File: src/rtl/mem_arbiter.sv
// rtl/mem_arbiter.sv - two-requester round-robin block arbiter in front of main memory
//
// Purpose:
//   Arbitrates block refill reads and write-backs from the instruction cache
//   (requester 0) and the data cache (requester 1) onto a single main-memory
//   port. One access is in flight at a time. Each access passes through
//   IDLE -> BUSY (MEM_LATENCY cycles) -> RESP (one cycle) -> IDLE.
//
// Parameters:
//   MEM_LATENCY     main-memory cycles per access, 1..15
//
// Ports:
//   clk             single clock, rising edge
//   reset_n         asynchronous active-low reset
//   reqN_valid      requester N access request (N = 0, 1)
//   reqN_write      1 = block write-back, 0 = block refill read
//   reqN_addr       requester N byte address (10 bits)
//   reqN_wdata      requester N write-back block (128 bits)
//   reqN_ready      request accepted this cycle
//   respN_valid     one-cycle completion pulse to requester N
//   resp_rdata      last block read from memory, shared by both requesters
//   mem_en          memory access active
//   mem_isRead      1 = read, 0 = write
//   mem_address     32-bit block-aligned memory address
//   mem_write_data  block written to memory
//   mem_read_data   memory read block, valid in the last BUSY cycle

module mem_arbiter #(
  parameter int MEM_LATENCY = 4
) (
  input  logic         clk,
  input  logic         reset_n,

  input  logic         req0_valid,
  input  logic         req0_write,
  input  logic [9:0]   req0_addr,
  input  logic [127:0] req0_wdata,
  output logic         req0_ready,
  output logic         resp0_valid,

  input  logic         req1_valid,
  input  logic         req1_write,
  input  logic [9:0]   req1_addr,
  input  logic [127:0] req1_wdata,
  output logic         req1_ready,
  output logic         resp1_valid,

  output logic [127:0] resp_rdata,

  output logic         mem_en,
  output logic         mem_isRead,
  output logic [31:0]  mem_address,
  output logic [127:0] mem_write_data,
  input  logic [127:0] mem_read_data
);

  localparam logic [1:0] IDLE = 2'd0;
  localparam logic [1:0] BUSY = 2'd1;
  localparam logic [1:0] RESP = 2'd2;

  localparam logic [3:0] COUNT_LOAD = 4'(MEM_LATENCY - 1);

  logic [1:0]   state;
  logic [3:0]   count;
  // 1 means requester 1 was granted most recently, so requester 0 wins a tie.
  logic         lastGrant;
  logic         curId;
  logic         curWrite;
  // Only the block index is kept; the byte offset never reaches memory.
  logic [5:0]   curBlock;
  logic [127:0] curWdata;
  logic [127:0] rdataQ;

  logic         grant0;
  logic         grant1;
  logic         handshake;
  logic         busy;

  // Grant is purely combinational and only exists in IDLE.
  always_comb begin
    grant0 = 1'b0;
    grant1 = 1'b0;
    if (state == IDLE) begin
      if (req0_valid && req1_valid) begin
        grant0 = lastGrant;
        grant1 = !lastGrant;
      end else begin
        grant0 = req0_valid;
        grant1 = req1_valid;
      end
    end
  end

  // Gating with reset_n keeps ready low while reset is held, even though the
  // forced IDLE state would otherwise let a valid request see a grant.
  assign req0_ready = grant0 && reset_n;
  assign req1_ready = grant1 && reset_n;
  assign handshake  = (grant0 && req0_valid) || (grant1 && req1_valid);

  always_ff @(posedge clk or negedge reset_n) begin
    if (!reset_n) begin
      state     <= IDLE;
      count     <= 4'd0;
      lastGrant <= 1'b1;
      curId     <= 1'b0;
      curWrite  <= 1'b0;
      curBlock  <= 6'd0;
      curWdata  <= 128'd0;
      rdataQ    <= 128'd0;
    end else begin
      case (state)
        IDLE: begin
          if (handshake) begin
            curId     <= grant1;
            curWrite  <= grant1 ? req1_write      : req0_write;
            curBlock  <= grant1 ? req1_addr[9:4]  : req0_addr[9:4];
            curWdata  <= grant1 ? req1_wdata      : req0_wdata;
            lastGrant <= grant1;
            count     <= COUNT_LOAD;
            state     <= BUSY;
          end
        end
        BUSY: begin
          if (count == 4'd0) begin
            // Memory presents read data in the final BUSY cycle only.
            if (!curWrite) begin
              rdataQ <= mem_read_data;
            end
            state <= RESP;
          end else begin
            count <= count - 4'd1;
          end
        end
        RESP: begin
          state <= IDLE;
        end
        default: begin
          state <= IDLE;
        end
      endcase
    end
  end

  // Memory-side outputs depend only on latched state, so a non-granted
  // requester can never disturb an access in flight.
  assign busy           = (state == BUSY);
  assign mem_en         = busy;
  assign mem_isRead     = busy ? !curWrite : 1'b1;
  assign mem_address    = busy ? {22'd0, curBlock, 4'b0000} : 32'd0;
  assign mem_write_data = busy ? curWdata : 128'd0;

  assign resp0_valid = (state == RESP) && !curId;
  assign resp1_valid = (state == RESP) && curId;
  assign resp_rdata  = rdataQ;

endmodule

File: config.mk
export PLATFORM = ihp-sg13g2
export DESIGN_NAME = mem_arbiter
export DESIGN_NICKNAME = d
export VERILOG_FILES = /design/src/rtl/mem_arbiter.sv
export SDC_FILE = /design/constraint.sdc
export NUM_CORES = 1
export LEC_CHECK = 0
export BUFFER_PORTS_ARGS = -buffer_cell sg13g2_buf_4
export CAP_MARGIN = 20
export CORE_ASPECT_RATIO = 0.6
export CORE_UTILIZATION = 50
export CTS_BUF_LIST = sg13g2_buf_4 sg13g2_buf_8 sg13g2_buf_16
export CTS_CLUSTER_DIAMETER = 60
export DETAILED_ROUTE_END_ITERATION = 10
export GPL_ROUTABILITY_DRIVEN = 0
export PLACE_DENSITY = 0.88
export SETUP_SLACK_MARGIN = 0.1
export SKIP_CTS_REPAIR_TIMING = 1
export SLEW_MARGIN = 20
export SYNTH_ARGS = -nofsm -noshare
export SYNTH_HDL_FRONTEND = slang
export SYNTH_SLANG_ARGS = --single-unit
File: constraint.sdc
create_clock -name clk -period 2.9 [get_ports clk]
set_input_delay 0.435 -clock clk [delete_from_list [all_inputs] [get_ports clk]]
set_output_delay 0.435 -clock clk [all_outputs]
set_load 0.005 [all_outputs]
==> results of run 1 <==
cells in the final DEF (no fill, tap or decap), types with 3 or more instances in the layout:
master / instances
a21o_1: 111
and2_1: 134
buf_1: 178
buf_16: 50
buf_2: 6
buf_4: 673
dfrbpq_1: 271
inv_1: 116
mux2_1: 176
nand2_1: 5
nand2b_1: 3
nand3_1: 4
nand4_1: 111
nor2_1: 4
nor3_1: 3
o21ai_1: 116
tielo: 26
stage by stage:
| stage | hold slack (ns) | power, mW |
|---|---|---|
| after floorplan | 0.2675 | 11.14 |
| after global placement | 0.2796 | 14.45 |
| after detailed placement | 0.2818 | 14.71 |
| after CTS | 0.2910 | 18.57 |
| after global routing | 0.3017 | 19.28 |
| final | 0.2915 | 18.57 |
how the worst min path moves through the flow:
| stage | cells after the start | slack [ns] | to | startpoint |
|---|---|---|---|---|
| after CTS | 1 | 0.29 | count[3] | count[3] |
| after floorplan | 1 | 0.27 | count[3] | count[3] |
| final | 1 | 0.29 | count[3] | count[3] |
| after global routing | 1 | 0.30 | count[3] | count[3] |
| after detailed placement | 1 | 0.28 | count[3] | count[3] |
| after global placement | 1 | 0.28 | count[3] | count[3] |
synthesized netlist by cell type (all sizes together):
master / n / area share
inv: 115 / 0.026
a21o: 111 / 0.059
a21oi: 1 / 0.00038
nand2: 5 / 0.0015
and3: 1 / 0.00054
nor3: 4 / 0.0018
nand2b: 4 / 0.0018
a22oi: 1 / 0.00046
tielo: 1 / 0.00031
nand4: 111 / 0.051
and2: 134 / 0.051
or3: 1 / 0.00054
nor2b: 2 / 0.00076
nor2: 4 / 0.0012
mux2: 176 / 0.13
nand3: 4 / 0.0015
o21ai: 116 / 0.044
or2: 2 / 0.00076
a221oi: 1 / 0.00061
dfrbpq: 271 / 0.56
buf: 129 / 0.061
worst register-to-register path, stage delays in order (launching register included):
cell      delay, ns
dfrbpq_1       0.20
nor2_1         0.26
buf_1          0.22
buf_1          0.18
buf_1          0.20
buf_1          0.20
buf_1          0.21
nand4_1        0.18
o21ai_1        0.12
a21o_1         0.12
report_power, final:
group	internal [mW]	total [mW]	switching, mW
sequential	7.63	8.36	0.724
combinational	3.76	6.46	2.71
clock	2.56	3.75	1.19
layout make-up:
type / instances / area [um2] / share of cell area
tie cells: 26 / 188.7 / 0.005256
multi-input cells: 678 / 8363 / 0.2329
flip-flops and latches: 271 / 13280 / 0.3698
inverters: 115 / 626.0 / 0.01744
clock inverters: 2 / 16.33 / 0.0004549
clock buffers: 52 / 2315 / 0.06449
repair buffers: 857 / 11120 / 0.3096
state kept, by name, summed over array words and instances, names as in the netlist:
name,flops
curWdata,128
count,4
lastGrant,1
resp_rdata,128
curWrite,1
curId,1
curBlock,6
state,2
logic make-up after synthesis:
family / after synthesis / synth area share
and+or+nand+nor: 272 / 0.1127
buffers and inverters: 244 / 0.08743
other: 1 / 0.0003060
AOI/OAI and AO/OA: 230 / 0.1053
DFF: 271 / 0.5597
muxes: 176 / 0.1346
routing by layer:
metal,global-route usage,routed length (um)
Metal4,0.009501,3435
Metal3,0.2119,29450
Metal2,0.3935,42880
Metal5,0,74
==> impl_metrics.toml, run 1 <==
[grt]
track_usage = 0.1492
grt_pass1_wl_um = 107600
grt_max_degree = 9
grt_overflow_total = 0
antenna_found_initial = 0
first_global_vias = 12650

[floorplan]
core_um2 = 46700
start_util = 0.5079
boundaryPins = 704
dieArea_um2 = 64410
tap_cells = 0
dieWidth_um = 316.2
die_h_um = 203.7
rows = 44

[setup_path]
crit_cells = 4
slowest_delay_ns = 0.66
path_class = "reg2out"
path_max_fanout = 8
crit_slowest_cell = "nand3_1"
path_cells = "nor2_1, nand3_1, nor2_1, buf_4"
end_kind = "output pin"
crit_start = "state[0]"
regToRegStartpoint = "state[0]"
arrival_ns = 1.70
cp-start-kind = "flip-flop"
crit_top_cell = "nor2_1"
critPathBufInv = 1
r2r_cells = 9
crit_end = "req1_ready"
critPathTopFamily = "simple AND/OR/NAND/NOR gates"
crit_required_ns = 2.47
reg2reg_to = "curWdata[81]"
rrSetupSlack_ns = 0.91

[yosys]
synth_warnings = 1
synth_cell_types = 27
syn_inst = 1194
avgSynthCellArea_um2 = 19.87
synth.cell_area_um2 = 23720
ys_seq_elements = 271
ys_seq_area_frac = 0.5597

[timing]
max_slew_margin = 0.7278
fin_crit_sh = 0.7357
setup_slack_ns = 0.7665
drv_fanout = 0
finalClockSkew_ns = 0.006550
max_slew.worst_pin.slew_ns = 0.6826
tns_ns = 0
post-route-min-period_ns = 2.133
rsz0062_at_grt = "no"
finalHoldViolations = 0
fmax_ghz = 0.4687
setup_viol = 0
maxSlewViolCount = 0

[final_layout]
stdcell_area_um2 = 35900
drive_gt1_frac = 0.3668
post-route-util = 0.7687
n_antenna_cell = 0
final_cells = 2001
syn_to_final_growth_pct = 51.35
fillers = 1745
nNetsFinal = 2404

[hold_path]
min_path_type = "reg2reg"

[routing]
firstDrtPassIters = 5
drcViolationCount = 0
vias = 12240
wire_per_inst_um = 37.90
viasPerCell = 6.116
detail-route-antenna-nets = 0
drtIter0Drc = 687
wl_um = 75840

[placed_design]
hpwl_um = 62660
place_ws_ns = 0.8522
dpl-instance-area_um2 = 33570
dp_cells = 1947
io_buffers = 669

[pwr]
p_leak_nw = 1076
power_density_nw_per_um2 = 517.2
ir_drop_v = 0.01044

[clocking]
cts_root_buf = "buf_16"
clk_pin_slew_ns = 0.02
ctsLongestPathBuffers = 3
cts_tree = "built"
clock-sinks = 271
numCtsBuffers = 45
htree_levels = 3
clk_latency_ns = 0.26

[run_status]
outcome = "finished, final reports clean"

[run]
drv_cap = 0
Power figures use the tool's default switching activity.
==> run 2, diff against run 1 <==
- CORE_UTILIZATION: 50 -> 48
- PLACE_DENSITY: 0.88 -> 0.85
- clock period: 2.9 -> 2 ns (I/O delays scaled with it)
==> impl_metrics.toml, run 2 (synthesis gave the netlist of run 1 again) <==
[run_status]
outcome = "finished, final reports clean"

[final_layout]
final_cell_mix = "buf_4 (669), dfrbpq_1 (271), buf_1 (181)"
syn_to_final_growth_pct = 52.64
n_antenna_cell = 0
final_common_cell = "buf_4"
register_area_um2 = 13280
nNetsFinal = 2427
drive_gt1_frac = 0.3733
fillers = 1895
multiInputGateArea_um2 = 8366
post-route-util = 0.7428

[setup_path]
regToRegStartpoint = "state[0]"
path_max_fanout = 8
rrSetupSlack_ns = 0.35
cp-start-kind = "flip-flop"
reg2reg_to = "curWdata[11]"
path_class = "reg2out"
end_kind = "output pin"
r2r_cells = 8
crit_required_ns = 1.70
arrival_ns = 1.46
crit_end = "mem_write_data[38]"
crit_start = "state[1]"

[timing]
max_slew_margin = 0.8529
maxSlewViolCount = 0
finalHoldViolations = 0
post-route-min-period_ns = 1.755
max_slew.worst_pin.slew_ns = 0.3689
tns_ns = 0
rsz0062_at_grt = "no"
finalClockSkew_ns = 0.006052
fmax_ghz = 0.5697
fin_crit_sh = 0.8777
drv_fanout = 0
setup_viol = 0

[hold_path]
min_path_type = "in2reg"

[pwr]
swShare = 0.2460
p_sw_mw = 6.653
intPower_mw = 20.39
ir_drop_v = 0.02024
power_density_nw_per_um2 = 746.9
pwr-share-clk = 0.206
seqPwrFrac = 0.446
p_leak_nw = 1186
p_comb_frac = 0.348

[grt]
antenna_found_initial = 0
track_usage = 0.1397
grt_pass1_wl_um = 104600
grt_overflow_total = 0
first_global_vias = 12670
grt_max_degree = 9

[clocking]
ctsLongestPathBuffers = 3
clk_pin_slew_ns = 0.02
clk_latency_ns = 0.26
cts_root_buf = "buf_16"
htree_levels = 3
cts_tree = "built"
clock-sinks = 271
numCtsBuffers = 46

[routing]
vias = 12200
drcViolationCount = 0
wl_um = 74350
viasPerCell = 6.024
firstDrtPassIters = 5
wire_per_inst_um = 36.71
detail-route-antenna-nets = 0
drtIter0Drc = 759

[floorplan]
core_um2 = 48740
dieWidth_um = 322.0
die_h_um = 207.2
rows = 45
tap_cells = 0
dieArea_um2 = 66710
start_util = 0.4866
boundaryPins = 704

[placed_design]
io_buffers = 669
hpwl_um = 61630

[run]
drv_cap = 0
-- run 2: cell types whose count changed in the layout (fill, tap and decap cells not counted), sizes merged --
cell,delta
buf,+22
inv,+2
-- run 2: routing by layer --
| layer | wire [um] | global-route usage | vias to the layer above | part of all wire |
|---|---|---|---|---|
| Metal5 | 5 | 0 | - | 0.000067 |
| Metal4 | 3634 | 0.007358 | 4 | 0.049 |
| Metal3 | 28920 | 0.1972 | 446 | 0.39 |
| Metal2 | 41790 | 0.3742 | 5824 | 0.56 |
| Metal1 | - | - | 5925 | - |
-- run 2: worst min path at each step --
| stage | from | to | slack (ns) | cells past startpoint |
|---|---|---|---|---|
| after global placement | count[3] | count[3] | 0.28 | 1 |
| after detailed placement | count[3] | count[3] | 0.28 | 1 |
| after floorplan | count[3] | count[3] | 0.27 | 1 |
| after CTS | mem_read_data[48] | resp_rdata[48] | 0.20 | 2 |
| after global routing | mem_read_data[83] | resp_rdata[83] | 0.19 | 2 |
| final | mem_read_data[51] | resp_rdata[51] | 0.23 | 2 |
-- run 2: critical path: stages, from the launching register on --
cell and delay, ns:
dfrbpq_1 0.19, nand2b_2 0.15, inv_2 0.13, buf_2 0.16, buf_1 0.13, buf_1 0.19, and2_1 0.14, buf_4 0.10
-- run 2: power groups by stage --
stage	clock, mW	combinational [mW]	sequential [mW]
after floorplan	0	4.40	11.7
after global placement	0	9.09	12.0
after detailed placement	0	9.30	12.1
after CTS	5.57	9.42	12.1
after global routing	5.77	10.1	12.3
final	5.56	9.41	12.1
-- run 2: cell type report --
type,instances,area share
flip-flops and latches,271,0.3667
repair buffers,879,0.3138
multi-input cells,678,0.2311
clock buffers,52,0.06515
inverters,115,0.01734
tie cells,26,0.005212
clock inverters,4,0.0008018
-- run 2: metrics by stage --
step           hold WS, ns  setup WS, ns  area, um2  cells  total power, mW
2_1_floorplan       0.2675        0.8154      23900   1219            16.15
3_5_place_dp        0.2820        0.2656      33810   1969            21.40
3_3_place_gp        0.2789        0.3508      33810   1969            21.09
5_1_grt             0.1925        0.1114      36210   2025            28.09
4_1_cts             0.1957        0.1161      36200   2025            27.06
6_report            0.2288        0.2447      36210   2025            27.04
==> run 3, diff against run 2 <==
- RECOVER_POWER: default -> 100
==> impl_metrics.toml, run 3 (synthesis gave the netlist of run 1 again) <==
[run_status]
outcome = "finished, final reports clean"

[pwr]
p_leak_nw = 1168
total_power_mw = 26.03
p_sw_mw = 6.454
pwr-share-clk = 0.214
power_density_nw_per_um2 = 731.8
seqPwrFrac = 0.460
ir_drop_v = 0.01981
p_comb_frac = 0.327
intPower_mw = 19.58
swShare = 0.2479

[final_layout]
post-route-util = 0.7298
drive_gt1_frac = 0.2296
multiInputGateArea_um2 = 8366
register_area_um2 = 13280
final_common_cell = "buf_4"
nNetsFinal = 2427
n_antenna_cell = 0
fillers = 1967
final_cell_mix = "buf_4 (402), buf_1 (276), dfrbpq_1 (271)"
syn_to_final_growth_pct = 49.98

[setup_path]
crit_required_ns = 1.70
arrival_ns = 1.50
path_class = "reg2out"
cp-start-kind = "flip-flop"
end_kind = "output pin"
path_max_fanout = 8

[floorplan]
boundaryPins = 704
core_um2 = 48740
dieWidth_um = 322.0
rows = 45
die_h_um = 207.2
start_util = 0.4866
tap_cells = 0
dieArea_um2 = 66710

[placed_design]
place_ws_ns = 0.2656
io_buffers = 669
hpwl_um = 61630

[routing]
wl_metal4_um = 3840
wl_metal3_um = 29100
vias = 12340
wire_per_inst_um = 36.87
wl_um = 74650
viasPerCell = 6.092
wl_metal2_um = 41710
detail-route-antenna-nets = 0
drtIter0Drc = 791
drcViolationCount = 0
firstDrtPassIters = 5

[clocking]
clk_latency_ns = 0.26
ctsLongestPathBuffers = 3
cts_tree = "built"
clock-sinks = 271
cts_root_buf = "buf_16"
htree_levels = 3
numCtsBuffers = 46
clk_pin_slew_ns = 0.02

[timing]
finalClockSkew_ns = 0.005559
maxSlewViolCount = 0
post-route-min-period_ns = 1.803
drv_fanout = 0
setup_viol = 0
fmax_ghz = 0.5547
fin_crit_sh = 0.9013
finalHoldViolations = 0
tns_ns = 0
max_slew_margin = 0.8640
rsz0062_at_grt = "no"
max_slew.worst_pin.slew_ns = 0.3411
setup_slack_ns = 0.1974

[grt]
track_usage = 0.1397
grt_overflow_total = 0
antenna_found_initial = 0
grt_max_degree = 9
grt_pass1_wl_um = 104600
first_global_vias = 12670

[run]
drv_cap = 0

[hold_path]
min_path_type = "in2reg"
[run 3: worst paths after layout]
| check | from | end | slack, ns | cells past startpoint |
|---|---|---|---|---|
| worst max-delay path | state[1] | mem_write_data[39] | 0.20 | 7 |
| worst min-delay path | mem_read_data[51] | resp_rdata[51] | 0.23 | 2 |
| worst max register to register | state[1] | resp_rdata[121] | 0.33 | 6 |
| worst min register to register | count[3] | count[3] | 0.29 | 1 |
| max in group asynchronous | reset_n | curWdata[42] | 0.59 | 5 |
| min in group asynchronous | reset_n | resp_rdata[79] | 0.45 | 1 |
[run 3: metal layers]
metal,up-vias,GRT usage,part of all wire
Metal1,5935,-,-
Metal2,5933,0.3742,0.56
Metal3,469,0.1972,0.39
Metal4,0,0.007358,0.051
Metal5,-,0,0
[run 3: final cells by class]
| cell class | instances | share of cell area |
|---|---|---|
| Clock inverter | 4 | 0.0008160 |
| Clock buffer | 52 | 0.06630 |
| Tie cell | 26 | 0.005304 |
| Sequential cell | 271 | 0.3732 |
| Multi-Input combinational cell | 678 | 0.2352 |
| Inverter | 115 | 0.01765 |
| Timing Repair Buffer | 879 | 0.3016 |
[run 3: worst max-delay path, stage by stage, from the launching register on]
cell,delay (ns)
dfrbpq_1,0.20
nand2b_2,0.16
inv_2,0.13
buf_2,0.15
buf_1,0.12
buf_1,0.19
and2_1,0.13
dlygate4sd1_1,0.16
[run 3: stage by stage]
| step | cell area (um2) | hold slack [ns] | cells |
|---|---|---|---|
| after floorplan | 23900 | 0.2675 | 1219 |
| after global placement | 33810 | 0.2789 | 1969 |
| after detailed placement | 33810 | 0.2820 | 1969 |
| after CTS | 36200 | 0.1957 | 2025 |
| after global routing | 35570 | 0.1925 | 2025 |
| final | 35570 | 0.2291 | 2025 |
[run 3: power by group through the flow]
stage	clock network (mW)	logic, mW	registers, mW
floorplan	0	4.40	11.7
global placement	0	9.09	12.0
detailed placement	0	9.30	12.1
CTS	5.57	9.42	12.1
global route	5.77	9.14	12.2
finish	5.57	8.50	12.0
